<file path="config.mk">
export PLATFORM = ihp-sg13g2
export DESIGN_NAME = stopwatch_core
export DESIGN_NICKNAME = d
export VERILOG_FILES = /design/src/rtl/stopwatch_pkg.sv /design/src/rtl/stopwatch_core_tick_gen.sv /design/src/rtl/stopwatch_core.sv
export SDC_FILE = /design/constraint.sdc
export NUM_CORES = 1
export LEC_CHECK = 0
export BUFFER_PORTS_ARGS = -buffer_cell sg13g2_buf_2
export CAP_MARGIN = 0
export CORE_MARGIN = 20
export CORE_UTILIZATION = 40
export DETAILED_ROUTE_END_ITERATION = 8
export HOLD_SLACK_MARGIN = 0.12
export SLEW_MARGIN = 20
export SYNTH_ARGS = -nofsm -noshare
export SYNTH_HDL_FRONTEND = slang
export SYNTH_SLANG_ARGS = --single-unit
</file>
<file path="constraint.sdc">
create_clock -name clk_i -period 2.5 [get_ports clk_i]
set_input_delay 0.5 -clock clk_i [delete_from_list [all_inputs] [get_ports clk_i]]
set_output_delay 0.5 -clock clk_i [all_outputs]
set_load 0.005 [all_outputs]
</file>
<file path="src/rtl/stopwatch_pkg.sv">
// -----------------------------------------------------------------------------
// stopwatch_pkg
// Shared types and helpers for the stopwatch core:
//   - sw_state_e  : IDLE / RUN / PAUSE / DONE
//   - bcd_digit_t : one packed BCD digit
//   - SEC_MAX_TENS / SEC_MAX_ONES / DIGIT_MAX : per-digit rollover limits
//   - bcd_inc / bcd_dec : single-digit step returning digit plus carry/borrow
// -----------------------------------------------------------------------------
package stopwatch_pkg;

    typedef enum logic [1:0] {
        IDLE  = 2'd0,
        RUN   = 2'd1,
        PAUSE = 2'd2,
        DONE  = 2'd3
    } sw_state_e;

    typedef logic [3:0] bcd_digit_t;

    localparam bcd_digit_t SEC_MAX_TENS = 4'd5;
    localparam bcd_digit_t SEC_MAX_ONES = 4'd9;
    localparam bcd_digit_t DIGIT_MAX    = 4'd9;

    typedef struct packed {
        logic       cy;
        bcd_digit_t d;
    } bcd_res_t;

    // Step one digit up; at (or beyond) its limit it wraps to 0 and carries.
    function automatic bcd_res_t bcd_inc(input bcd_digit_t d, input bcd_digit_t max);
        bcd_res_t r;
        if (d >= max) begin
            r.d  = '0;
            r.cy = 1'b1;
        end else begin
            r.d  = d + 4'd1;
            r.cy = 1'b0;
        end
        return r;
    endfunction

    // Step one digit down; from 0 it wraps to its limit and borrows.
    function automatic bcd_res_t bcd_dec(input bcd_digit_t d, input bcd_digit_t max);
        bcd_res_t r;
        if (d == '0) begin
            r.d  = max;
            r.cy = 1'b1;
        end else begin
            r.d  = d - 4'd1;
            r.cy = 1'b0;
        end
        return r;
    endfunction

endpackage

</file>
<file path="src/rtl/stopwatch_core_tick_gen.sv">
// -----------------------------------------------------------------------------
// tick_gen
// Clock-enable strobe generator. Emits a one-cycle tick every DIV enabled
// cycles. restart_i forces the phase back to zero; while en_i is low the
// count is held so a resumed interval completes its remaining fraction.
// Ports:
//   clk_i      system clock
//   rst_i      synchronous active-high reset
//   en_i       count enable (hold when low)
//   restart_i  synchronous phase restart (overrides en_i)
//   tick_o     strobe, high in the cycle the DIV-th enabled cycle is reached
// -----------------------------------------------------------------------------
module tick_gen
    import stopwatch_pkg::*;
#(
    parameter int DIV = 10
) (
    input  logic clk_i,
    input  logic rst_i,
    input  logic en_i,
    input  logic restart_i,
    output logic tick_o
);

    localparam int             CW   = (DIV > 1) ? $clog2(DIV) : 1;
    localparam logic [CW-1:0]  LAST = CW'(DIV - 1);

    logic [CW-1:0] cnt_q;
    logic [CW-1:0] cnt_d;

    always_comb begin
        cnt_d = cnt_q;
        if (restart_i) begin
            cnt_d = '0;
        end else if (en_i) begin
            cnt_d = (cnt_q == LAST) ? '0 : cnt_q + CW'(1);
        end
    end

    always_ff @(posedge clk_i) begin
        if (rst_i) begin
            cnt_q <= '0;
        end else begin
            cnt_q <= cnt_d;
        end
    end

    assign tick_o = en_i && !restart_i && (cnt_q == LAST);

endmodule

</file>
<file path="src/rtl/stopwatch_core.sv">
// -----------------------------------------------------------------------------
// stopwatch_core
// Minutes:seconds up/down timer in packed BCD with paused field adjust,
// down-count expiry and optional lap capture.
// Optional feature macro: LAP_CAPTURE_EN (lap capture registers built only
// when defined; otherwise lap_bcd_o / lap_valid_o are tied low).
// Ports:
//   clk_i, rst_i        clock, synchronous active-high reset
//   start_stop_i        pulse, toggles run/pause (starts from IDLE)
//   clear_i             pulse, back to IDLE and reload count
//   count_down_i        direction, latched on start from IDLE
//   preload_i           BCD reload value for down-count
//   adj_i, adj_sec_i    field adjust enable / select (seconds when 1)
//   lap_i               pulse, lap capture request
//   bcd_o               {minute digits..., sec_tens, sec_ones}
//   running_o           high in RUN
//   expired_o           high in DONE
//   wrap_o              one-cycle pulse on up-count rollover
//   lap_bcd_o           captured count
//   lap_valid_o         lap_bcd_o holds a capture
// -----------------------------------------------------------------------------
module stopwatch_core
    import stopwatch_pkg::*;
#(
    parameter  int CLK_HZ     = 100_000_000,
    parameter  int ADJ_DIV    = 50_000_000,
    parameter  int MIN_DIGITS = 2,
    localparam int BW         = 4 * (MIN_DIGITS + 2)
) (
    input  logic          clk_i,
    input  logic          rst_i,
    input  logic          start_stop_i,
    input  logic          clear_i,
    input  logic          count_down_i,
    input  logic [BW-1:0] preload_i,
    input  logic          adj_i,
    input  logic          adj_sec_i,
    input  logic          lap_i,
    output logic [BW-1:0] bcd_o,
    output logic          running_o,
    output logic          expired_o,
    output logic          wrap_o,
    output logic [BW-1:0] lap_bcd_o,
    output logic          lap_valid_o
);

    localparam int ND = MIN_DIGITS + 2;

    // Digit 0 is sec_ones, digit 1 sec_tens, the rest are minute digits.
    function automatic bcd_digit_t digit_max(input int i);
        return (i == 0) ? SEC_MAX_ONES : (i == 1) ? SEC_MAX_TENS : DIGIT_MAX;
    endfunction

    // Full-count increment; MSB of the result is the rollover carry.
    function automatic logic [BW:0] count_up(input logic [BW-1:0] v);
        logic [BW-1:0] r;
        logic          cy;
        bcd_res_t      s;
        r  = v;
        cy = 1'b1;
        for (int i = 0; i < ND; i++) begin
            if (cy) begin
                s            = bcd_inc(v[4*i +: 4], digit_max(i));
                r[4*i +: 4]  = s.d;
                cy           = s.cy;
            end
        end
        return {cy, r};
    endfunction

    // Full-count decrement; never called on 00:00 (that state is DONE).
    function automatic logic [BW-1:0] count_dn(input logic [BW-1:0] v);
        logic [BW-1:0] r;
        logic          bw;
        bcd_res_t      s;
        r  = v;
        bw = 1'b1;
        for (int i = 0; i < ND; i++) begin
            if (bw) begin
                s            = bcd_dec(v[4*i +: 4], digit_max(i));
                r[4*i +: 4]  = s.d;
                bw           = s.cy;
            end
        end
        return r;
    endfunction

    // Seconds +1 mod 60, carry into minutes deliberately dropped.
    function automatic logic [BW-1:0] adj_seconds(input logic [BW-1:0] v);
        logic [BW-1:0] r;
        bcd_res_t      lo;
        bcd_res_t      hi;
        r      = v;
        lo     = bcd_inc(v[3:0], SEC_MAX_ONES);
        hi     = bcd_inc(v[7:4], SEC_MAX_TENS);
        r[3:0] = lo.d;
        if (lo.cy) begin
            r[7:4] = hi.d;
        end
        return r;
    endfunction

    // Minutes +1 mod 10^MIN_DIGITS, seconds untouched.
    function automatic logic [BW-1:0] adj_minutes(input logic [BW-1:0] v);
        logic [BW-1:0] r;
        logic          cy;
        bcd_res_t      s;
        r  = v;
        cy = 1'b1;
        for (int i = 2; i < ND; i++) begin
            if (cy) begin
                s            = bcd_inc(v[4*i +: 4], DIGIT_MAX);
                r[4*i +: 4]  = s.d;
                cy           = s.cy;
            end
        end
        return r;
    endfunction

    sw_state_e     state_q, state_d;
    logic          dir_q, dir_d;
    logic [BW-1:0] bcd_q, bcd_d;
    logic          wrap_q, wrap_d;
    logic          running_q, running_d;
    logic          expired_q, expired_d;

    logic          sec_tick;
    logic          adj_tick;
    logic          sec_restart;
    logic          adj_win;
    logic          adj_restart;
    logic          run_tick;
    logic [BW:0]   up_res;
    logic [BW-1:0] dn_val;

    // The second divider runs only in RUN and restarts on clear or on a
    // fresh start from IDLE; resuming from PAUSE keeps the partial second.
    assign sec_restart = clear_i || ((state_q == IDLE) && start_stop_i);
    assign adj_win     = (state_q == IDLE) || (state_q == PAUSE);
    assign adj_restart = clear_i || !adj_win;

    tick_gen #(.DIV(CLK_HZ)) u_sec_tick (
        .clk_i     (clk_i),
        .rst_i     (rst_i),
        .en_i      (state_q == RUN),
        .restart_i (sec_restart),
        .tick_o    (sec_tick)
    );

    tick_gen #(.DIV(ADJ_DIV)) u_adj_tick (
        .clk_i     (clk_i),
        .rst_i     (rst_i),
        .en_i      (1'b1),
        .restart_i (adj_restart),
        .tick_o    (adj_tick)
    );

    // A tick coinciding with start_stop (or clear) loses to it.
    assign run_tick = (state_q == RUN) && !start_stop_i && sec_tick;
    assign up_res   = count_up(bcd_q);
    assign dn_val   = count_dn(bcd_q);

    always_ff @(posedge clk_i) begin
        if (rst_i) begin
            state_q <= IDLE;
        end else begin
            state_q <= state_d;
        end
    end

    always_comb begin
        state_d = state_q;
        if (clear_i) begin
            state_d = IDLE;
        end else begin
            case (state_q)
                IDLE: begin
                    if (start_stop_i) begin
                        state_d = (count_down_i && (bcd_q == '0)) ? DONE : RUN;
                    end
                end
                RUN: begin
                    if (start_stop_i) begin
                        state_d = PAUSE;
                    end else if (run_tick && dir_q && (dn_val == '0)) begin
                        state_d = DONE;
                    end
                end
                PAUSE: begin
                    if (start_stop_i) begin
                        state_d = RUN;
                    end
                end
                DONE:    state_d = DONE;
                default: state_d = IDLE;
            endcase
        end
    end

    always_comb begin
        bcd_d  = bcd_q;
        wrap_d = 1'b0;
        dir_d  = dir_q;
        if (clear_i) begin
            bcd_d = count_down_i ? preload_i : '0;
        end else if ((state_q == IDLE) && start_stop_i) begin
            dir_d = count_down_i;
        end else if (run_tick) begin
            if (dir_q) begin
                bcd_d = dn_val;
            end else begin
                bcd_d  = up_res[BW-1:0];
                wrap_d = up_res[BW];
            end
        end else if (adj_win && adj_i && adj_tick && !start_stop_i) begin
            bcd_d = adj_sec_i ? adj_seconds(bcd_q) : adj_minutes(bcd_q);
        end
        running_d = (state_d == RUN);
        expired_d = (state_d == DONE);
    end

    always_ff @(posedge clk_i) begin
        if (rst_i) begin
            dir_q     <= 1'b0;
            bcd_q     <= '0;
            wrap_q    <= 1'b0;
            running_q <= 1'b0;
            expired_q <= 1'b0;
        end else begin
            dir_q     <= dir_d;
            bcd_q     <= bcd_d;
            wrap_q    <= wrap_d;
            running_q <= running_d;
            expired_q <= expired_d;
        end
    end

    assign bcd_o     = bcd_q;
    assign running_o = running_q;
    assign expired_o = expired_q;
    assign wrap_o    = wrap_q;

`ifdef LAP_CAPTURE_EN
    logic [BW-1:0] lap_bcd_q;
    logic          lap_valid_q;

    // Captures the pre-tick count; the tick of the same cycle still applies.
    always_ff @(posedge clk_i) begin
        if (rst_i) begin
            lap_bcd_q   <= '0;
            lap_valid_q <= 1'b0;
        end else if (clear_i) begin
            lap_valid_q <= 1'b0;
        end else if ((state_q == RUN) && !start_stop_i && lap_i) begin
            lap_bcd_q   <= bcd_q;
            lap_valid_q <= 1'b1;
        end
    end

    assign lap_bcd_o   = lap_bcd_q;
    assign lap_valid_o = lap_valid_q;
`else
    assign lap_bcd_o   = '0;
    assign lap_valid_o = 1'b0 & lap_i;
`endif

endmodule

</file>
==> results of run 1 <==
==> cell usage after synthesis <==
library cell   n
a21o_1         3
a21oi_1       24
a21oi_2        1
a221oi_1      14
a22oi_1        8
and2_1        16
and3_1         9
and4_1         6
buf_1         41
buf_2          5
buf_4          4
buf_8          7
dfrbpq_1      75
inv_1         22
inv_2          3
mux2_1         9
mux2_2         2
mux4_1         1
nand2_1       29
nand2b_1       9
nand3_1       30
nand3b_1       4
nand4_1       23
nor2_1        86
nor2_2         1
nor2b_1       14
nor3_1        28
nor3_2         2
nor4_1         6
nor4_2         3
o21ai_1       23
or2_1          7
or3_1          3
or4_1          6
or4_2          1
tiehi          1
tielo          1
xnor2_1       29
xor2_1        25
==> final timing paths <==
kind                            slack (ns)              endpoint  depth (start not counted)                  from
worst max-delay path                  0.44              bcd_o[4]                          8            state_q[0]
worst max register to register        0.44              bcd_o[4]                          8            state_q[0]
worst min-delay path                  0.29  u_sec_tick.cnt_q[16]                          2  u_sec_tick.cnt_q[16]
worst min register to register        0.29  u_sec_tick.cnt_q[16]                          2  u_sec_tick.cnt_q[16]
==> kinds of logic (layout without fill, tap and decap cells) <==
group / Yosys count / in the layout / share of synthesized area
AOI/OAI and AO/OA: 73 / 73 / 0.0875
muxes: 12 / 12 / 0.0275
buffers and inverters: 82 / 114 / 0.0805
and+or+nand+nor: 283 / 283 / 0.295
other: 2 / 92 / 0.00165
xor gates and xnor gates: 54 / 54 / 0.0892
DFF: 75 / 75 / 0.418
==> worst max-delay path: stages (launching register included) <==
cell and delay (ns):
dfrbpq_1 0.26, nand3b_1 0.30, nor4_2 0.32, nand4_1 0.40, buf_1 0.23, mux2_1 0.16, o21ai_1 0.09, a22oi_1 0.07
a21oi_1 0.09
==> metal layers <==
metal | up-vias | GRT usage | wire length [µm]
Metal1 | 2187 | - | -
Metal2 | 1848 | 0.158 | 8570
Metal5 | - | 0 | 0
Metal3 | 90 | 0.0927 | 6920
Metal4 | 0 | 0.000251 | 522
==> cell type report <==
type,count,area (µm²),area share
inverters,25,142,0.0139
clock inverters,5,27.2,0.00267
flip-flops and latches,75,3670,0.360
tie cells,92,668,0.0654
repair buffers,67,561,0.0549
multi-input cells,422,4390,0.430
clock buffers,17,749,0.0734
==> flip-flops by register name, indices dropped and copies added (netlist names) <==
| register | cells |
|---|---|
| dir_q | 1 |
| u_adj_tick.cnt_q | 26 |
| expired_o | 1 |
| state_q | 2 |
| bcd_o | 16 |
| u_sec_tick.cnt_q | 27 |
| running_o | 1 |
| wrap_o | 1 |
==> cell usage in the layout (no fill, tap or decap), types with 4 or more instances in the layout <==
master and n:
xnor2_1 29, buf_16 16, nor2b_1 14, and2_1 16, a221oi_1 14, and4_1 6, xor2_1 25, buf_2 41
nor4_1 6, nand4_1 23, nand3b_1 4, mux2_1 9, inv_1 27, and3_1 9, nor2_1 86, or2_1 7
nand3_1 30, or4_1 6, tielo 17, nand2b_1 9, a22oi_1 8, nand2_1 29, o21ai_1 23, buf_1 26
tiehi 75, a21oi_1 24, dfrbpq_1 75, nor3_1 28
==> power groups by stage <==
stage | clock network (µW) | registers (µW) | logic (µW)
final | 1360 | 1670 | 207
after global routing | 1430 | 1670 | 231
after CTS | 1390 | 1670 | 204
after detailed placement | 0 | 1680 | 203
after global placement | 0 | 1680 | 198
after floorplan | 0 | 1670 | 163
==> through the flow <==
| stage | hold slack, ns | util | setup WS (ns) | power, µW | cell area (µm²) |
|---|---|---|---|---|---|
| after CTS | 0.297 | 0.481 | 0.435 | 3260 | 10200 |
| final | 0.295 | 0.481 | 0.436 | 3240 | 10200 |
| after detailed placement | 0.289 | 0.444 | 0.460 | 1880 | 9430 |
| after global routing | 0.328 | 0.481 | 0.242 | 3330 | 10200 |
| after global placement | 0.285 | 0.444 | 0.519 | 1880 | 9430 |
| after floorplan | 0.264 | - | 0.929 | 1830 | 9440 |
==> results.yml, run 1 <==
run_status:
  status: "finished, violations left"
  violations: "fanout limit"
final_layout:
  nNetsFinal: 724
  layoutNonFillerInstCount: 703
  nFillCells: 1260
  drive_above_1_share: 0.101
  area_growth_pct: 16.2
  antenna_cells: 0
synth:
  yosysWarnings: 1
  yosys_register_bits: 75
  yosysTopAreaCell: "dfrbpq_1"
  synth.avg_cell_area_um2: 15.1
  synth_top_area_share: 0.418
  synth_cells: 581
  yosysUniqueCellTypes: 39
  synth_area_um2: 8790
  synth_seq_area_share: 0.418
  ys_top_cells_by_area: "dfrbpq_1 42%, nor2_1 7.1%, xnor2_1 4.8%, xor2_1 4.1%, buf_1 3.4%"
detailed_routing:
  routed_wl_mm: 16.0
  wl_per_cell_um: 22.8
  drt-vias-per-instance: 5.87
  drtPass1Iterations: 4
  final_antenna_net_count: 0
  drc: 0
  dr.first_iter.drc_count: 305
  vias: 4125
sta:
  tns_ns: 0
  period_share: 0.825
  relSlewSlack: 0.857
  hold_viol_final: 0
  setup_violations: 0
  fin_crit_ns: 2.06
  rsz0062_at_grt: "no"
  tightest_slew_ns: 0.359
  maxSlewViolCount: 0
  finalClockSkew_ns: 0.00817
  drv_fanout: 1
  maxClockFrequency_mhz: 485
clocking:
  clockRootBuffer: "buf_8"
  clock-sinks: 75
  cts_tree: "built"
  numCtsBuffers: 17
  clkTransAtPathRegs_ns: 0.03
  cts_buffer_depth: 2
  ctsResizeCount: 0
  cts-hold-fix-buffers: 0
  cts_setup_buffers: 0
  cts_max_level: 4
  insertion_delay_ns: 0.30
placement:
  dp_hpwl_mm: 12.6
  port-buffer-count: 41
  place_inst: 681
  gp_congestion: 0.531
power_and_ir_drop:
  combPwrFrac: 0.064
  p_int_uw: 2690
  total_leakage_power_uw: 0.734
  seqPwrFrac: 0.515
  ir_drop_mv: 3.52
  p_sw_uw: 545
  power.density_nw_per_um2: 317
  clockPowerShare: 0.421
  switching_share: 0.168
critical_path:
  crit_required_ns: 2.67
  crit_arrival_ns: 2.23
  crit_type: "reg -> reg"
  cp-end-kind: "flop"
  startpoint_type: "flop"
  critPathMaxFanout: 8
grt:
  overflow: 0
  grt_pass1_vias: 4150
  antenna_found_initial: 0
  grt_pass1_wl_mm: 25.6
  grt_max_degree: 17
  grtUsageTotal: 0.0608
job:
  maxCapViolations: 0
die:
  fp.coreArea_um2: 21200
  die_h_um: 188
  fp.dieW_um: 188
  rows: 38
  dieArea_um2: 35400
  ios: 60
  start_util: 0.414
  taps: 0
worst_hold_path:
  hold_class: "reg -> reg"
No activity file was read; power rests on OpenSTA's default activity.
==> run 2: changes to the inputs <==
- ABC_AREA: unset -> 1
- clock period: 2.5 -> 2 ns (I/O delays scaled with it)
==> run 2 against run 1 <==
The flow still finishes with violations (fanout limit). Clock power increased by 26%. Clock skew is 0.0050 ns higher. Non-clock buffer count increased by 8. Via count up 2.4%. Cell area fell by 1.5%. Cell count grew 12%. Critical path depth rose by 6. Global-route usage increased by 0.27 points. Routed wire length fell by 4.6%. Sequential power rose by 25%. Sequential share of layout area is 0.53 points higher. Highest routed layer unchanged.
==> results.yml, run 2 <==
sta:
  hold_viol_final: 0
  period_share: 0.893
  worst_slack_ns: 0.215
  rsz0062_at_grt: "no"
  tns_ns: 0
  drv_fanout: 1
  maxClockFrequency_mhz: 560
  fin_crit_ns: 1.79
  relSlewSlack: 0.880
  maxSlewViolCount: 0
  tightest_slew_ns: 0.302
  finalClockSkew_ns: 0.0132
  setup_violations: 0
clocking:
  cts-hold-fix-buffers: 0
  clkTransAtPathRegs_ns: 0.03
  numCtsBuffers: 17
  cts_buffer_depth: 2
  clock-sinks: 75
  insertion_delay_ns: 0.30
  cts_max_level: 4
  clockRootBuffer: "buf_8"
  cts_tree: "built"
final_layout:
  antenna_cells: 0
  area_growth_pct: 23.6
  final_common_cell: "nor2_1"
  finish.utilization: 0.506
  largest_reg_flops: 27
  layoutNonFillerInstCount: 784
  layout.cells.most_common_list: "96 x nor2_1, 95 x inv_1, 75 x dfrbpq_1, 75 x tiehi, 73 x nand2_1"
  fin_area_um2: 10100
  drive_above_1_share: 0.105
  nNetsFinal: 805
  regMostFlops: "u_sec_tick.cnt_q"
  nFillCells: 1177
grt:
  antenna_found_initial: 0
  grt_max_degree: 17
  overflow: 0
  grt_pass1_wl_mm: 24.9
  grt_pass1_vias: 4294
  grtUsageTotal: 0.0635
die:
  fp.coreArea_um2: 19900
  taps: 0
  die_h_um: 183
  ios: 60
  dieArea_um2: 33400
  fp.dieW_um: 183
  start_util: 0.410
  rows: 37
placement:
  port-buffer-count: 41
  dp_hpwl_mm: 12.3
  gp_congestion: 0.514
  dpl-instance-area_um2: 9210
  dpl_worst_slack_ns: 0.138
  place_inst: 758
critical_path:
  cp-startpoint: "u_sec_tick.cnt_q[20]"
  r2r_start: "u_sec_tick.cnt_q[20]"
  critPathMaxFanout: 8
  critical-path-slowest-cell: "nor3_1"
  crit_chain: "nand2_1 > nor3_1 > nand2_1 > nor3_1 > nand3_1 > buf_2 > nor2_1 > buf_1 > buf_1 > a21oi_1 > nand2b_1 > a21oi_1 > nor2_1 > nor2_1"
  crit_type: "reg -> reg"
  path_depth: 14
  critPathBufInv: 3
  crit_end: "bcd_o[11]"
  crit_top_cell: "nor2_1"
  r2r_slack_ns: 0.21
  startpoint_type: "flop"
  timing.rr.end: "bcd_o[11]"
  rr_worst_depth: 14
  crit_arrival_ns: 1.96
  cp_top_family: "simple AND/OR/NAND/NOR gates"
  cpPeakStageDelay_ns: 0.24
  cp-end-kind: "flop"
  crit_required_ns: 2.17
synth:
  synth.most_common_cell: "nor2_1"
  synth_top_area_share: 0.451
  ys_top_cells_by_area: "dfrbpq_1 45%, nor2_1 8.8%, nor3_1 7.1%, nand2_1 6.7%, inv_1 6.0%"
  synth_flop_cell: "dfrbpq_1"
  yosys_register_bits: 75
  yosysTopAreaCell: "dfrbpq_1"
  yosysWarnings: 1
  synth.avg_cell_area_um2: 13.1
  yosysUniqueCellTypes: 28
  synth_seq_area_share: 0.451
  synth_cells: 621
  synth_area_um2: 8140
  synth_common_cells: "99 x nor2_1, 90 x inv_1, 75 x dfrbpq_1, 75 x nand2_1, 64 x nor3_1"
detailed_routing:
  dr.first_iter.drc_count: 174
  drtPass1Iterations: 4
  wl_per_cell_um: 19.5
  drt-vias-per-instance: 5.39
  drc: 0
  final_antenna_net_count: 0
  routed_wl_mm: 15.3
  wl_metal2_mm: 8.21
  metal3_length_mm: 6.79
  vias: 4223
  wl_metal4_um: 259
run_status:
  violations: "fanout limit"
  status: "finished, violations left"
worst_hold_path:
  hold_class: "reg -> reg"
power_and_ir_drop:
  total_leakage_power_uw: 0.653
  ir_drop_mv: 9.37
  power.density_nw_per_um2: 401
job:
  maxCapViolations: 0
==> run 2: stage by stage <==
step                total power, µW  hold WS (ns)
floorplan                      2260         0.258
global placement               2330         0.268
detailed placement             2340         0.274
CTS                            4060         0.282
global route                   4170         0.288
finish                         4040         0.282
==> run 2: how the worst min path moves through the flow <==
| stage | from | endpoint | slack [ns] | cells after the start |
|---|---|---|---|---|
| after global placement | u_adj_tick.cnt_q[0] | u_adj_tick.cnt_q[0] | 0.27 | 1 |
| final | u_adj_tick.cnt_q[0] | u_adj_tick.cnt_q[0] | 0.28 | 1 |
| after floorplan | u_adj_tick.cnt_q[0] | u_adj_tick.cnt_q[0] | 0.26 | 1 |
| after detailed placement | u_adj_tick.cnt_q[0] | u_adj_tick.cnt_q[0] | 0.27 | 1 |
| after global routing | preload_i[5] | bcd_o[5] | 0.29 | 3 |
| after CTS | u_adj_tick.cnt_q[0] | u_adj_tick.cnt_q[0] | 0.28 | 1 |
==> run 2: per-layer routing <==
metal / share of wire / global-route usage
Metal2: 0.54 / 0.156
Metal3: 0.45 / 0.104
Metal4: 0.017 / 0
Metal5: 0 / 0
==> run 2: power by group <==
group	internal (µW)	switching, µW
Combinational	91.6	160
Clock	1200	505
Sequential	2060	16.7
Total	3360	681
==> run 2: timing repair <==
item                                    CTS  global route
gates resized for setup                   0             9
endpoints found under the setup margin    0            13
setup buffers                             0             4
==> run 2: final cells by class <==
class                           instances  area, µm²  share of cell area
Tie cell                               92        668              0.0664
Sequential cell                        75       3670               0.365
Inverter                               91        508              0.0505
Clock buffer                           17        749              0.0745
Timing Repair Buffer                   75        621              0.0617
Multi-Input combinational cell        429       3820               0.379
Clock inverter                          5       27.2             0.00270
==> run 2: logic make-up (layout without fill, tap and decap cells) <==
family,after synthesis,count (layout),share of synthesized area
flip-flops,75,75,0.451
XOR/XNOR,6,6,0.0107
AND/OR/NAND/NOR,329,329,0.342
other,2,92,0.00178
buffers and inverters,115,188,0.0838
AO/OA/AOI/OAI,94,94,0.111
==> run 3: changes to the inputs <==
- PLACE_DENSITY: unset -> 0.68
- SETUP_SLACK_MARGIN: unset -> 0.02
==> run 3 against run 2 <==
The flow still finishes with violations (fanout limit). Clock-buffer cell count did not move. Critical path depth fell by 2. Cell count fell by 0.38%. Global-route usage rose by 0.074 points. Clock power barely moved. Worst setup slack got worse by 0.016 ns. Utilization fell by 0.13 points. Die area did not move. Power rose by 0.34%. Clock skew rose by 0.0076 ns. Highest routed layer unchanged.
==> results.yml, run 3 (synthesized netlist as in run 2, its figures left out) <==
power_and_ir_drop:
  p_int_uw: 3360
  switching_share: 0.172
  total_leakage_power_uw: 0.655
  seqPwrFrac: 0.513
  ir_drop_mv: 7.01
  power.density_nw_per_um2: 404
  clockPowerShare: 0.425
  p_sw_uw: 695
  combPwrFrac: 0.062
sta:
  relSlewSlack: 0.877
  worst_slack_ns: 0.199
  rsz0062_at_grt: "yes"
  period_share: 0.900
  hold_viol_final: 0
  tightest_slew_ns: 0.308
  fin_crit_ns: 1.80
  setup_violations: 0
  whs_ns: 0.284
  tns_ns: 0
  drv_fanout: 1
  finalClockSkew_ns: 0.0207
  maxSlewViolCount: 0
  maxClockFrequency_mhz: 555
final_layout:
  area_growth_pct: 23.3
  drive_above_1_share: 0.105
  seqCellArea_um2: 3670
  multi_input_area_um2: 3810
  layout.cells.most_common_list: "95 x inv_1, 95 x nor2_1, 75 x dfrbpq_1, 75 x tiehi, 72 x nand2_1"
  fin_area_um2: 10000
  largest_reg_flops: 27
  nFillCells: 1178
  antenna_cells: 0
  regMostFlops: "u_sec_tick.cnt_q"
  nNetsFinal: 802
run_status:
  status: "finished, violations left"
  violations: "fanout limit"
die:
  start_util: 0.410
  fp.coreArea_um2: 19900
  dieArea_um2: 33400
  die_h_um: 183
  taps: 0
  fp.dieW_um: 183
  ios: 60
  rows: 37
detailed_routing:
  dr.first_iter.drc_count: 200
  wl_metal2_mm: 8.49
  drtPass1Iterations: 4
  wl_metal4_um: 341
  drt-vias-per-instance: 5.46
  top_layer: "Metal4"
  routed_wl_mm: 15.5
  wl_per_cell_um: 19.9
  metal3_length_mm: 6.69
  vias: 4262
  drc: 0
  final_antenna_net_count: 0
critical_path:
  crit_type: "reg -> reg"
  crit_required_ns: 2.19
  crit_chain: "inv_8 > nor3_2 > nand4_1 > buf_1 > nor2_1 > nand3_1 > nand2b_1 > nand2_1 > nand2b_1 > a21oi_1 > nor2b_1 > nor2b_1"
  critPathMaxFanout: 7
  critical-path-slowest-cell: "dfrbpq_1"
  crit_arrival_ns: 1.99
  cp-end-kind: "flop"
  startpoint_type: "flop"
  cpPeakStageDelay_ns: 0.24
placement:
  dpl-instance-area_um2: 9200
  dpl_worst_slack_ns: 0.128
  dp_hpwl_mm: 12.3
  port-buffer-count: 41
  gp_congestion: 0.521
clocking:
  clock-sinks: 75
  clkTransAtPathRegs_ns: 0.03
  clockRootBuffer: "buf_8"
  cts_tree: "built"
  numCtsBuffers: 17
  cts-hold-fix-buffers: 0
  insertion_delay_ns: 0.30
  cts_max_level: 4
  cts_buffer_depth: 2
grt:
  overflow: 0
  grtUsageTotal: 0.0643
  antenna_found_initial: 0
  grt_max_degree: 17
  grt_pass1_wl_mm: 25.3
  grt_pass1_vias: 4301
job:
  maxCapViolations: 0
worst_hold_path:
  hold_class: "reg -> reg"
-- run 3: power groups by stage --
stage | Combinational (µW) | Clock, µW | Sequential, µW
floorplan | 164 | 0 | 2100
global placement | 237 | 0 | 2100
detailed placement | 241 | 0 | 2100
CTS | 242 | 1750 | 2080
global route | 283 | 1810 | 2080
finish | 251 | 1720 | 2080
-- run 3: metal layers --
layer,up-vias,GRT usage
Metal2,1877,0.161
Metal3,81,0.103
Metal5,-,0
Metal4,0,0.000405
Metal1,2304,-
-- run 3: stage by stage --
stage | std cells | util | total power, µW
after global routing | 781 | 0.505 | 4180
after floorplan | 711 | - | 2260
after detailed placement | 757 | 0.463 | 2340
after CTS | 779 | 0.502 | 4070
after global placement | 757 | 0.463 | 2330
final | 781 | 0.505 | 4050
-- run 3: final cells by class --
| class | instances | share of cell area |
|---|---|---|
| Clock buffer | 17 | 0.0747 |
| Clock inverter | 5 | 0.00271 |
| Inverter | 91 | 0.0506 |
| Multi-Input combinational cell | 429 | 0.380 |
| Sequential cell | 75 | 0.366 |
| Tie cell | 92 | 0.0665 |
| Timing Repair Buffer | 72 | 0.0595 |
-- run 3: worst max-delay path, delay by kind of cell, from the launching register on --
kind	cells	cell delay [ns]
simple gates	9	1.19
flops	1	0.24
buf+inv	2	0.17
compound gates	1	0.11
-- run 3: worst paths after layout --
| check | startpoint | end | slack (ns) | cells after the start |
|---|---|---|---|---|
| max | u_adj_tick.cnt_q[2] | bcd_o[6] | 0.20 | 12 |
| min reg2reg | u_adj_tick.cnt_q[0] | u_adj_tick.cnt_q[0] | 0.28 | 1 |
| min | u_adj_tick.cnt_q[0] | u_adj_tick.cnt_q[0] | 0.28 | 1 |
| max reg2reg | u_adj_tick.cnt_q[2] | bcd_o[6] | 0.20 | 12 |
-- run 3: what timing repair did --
item | CTS | global route
setup endpoints to repair | 0 | 16
resized for setup | 0 | 10
setup buffers | 0 | 2
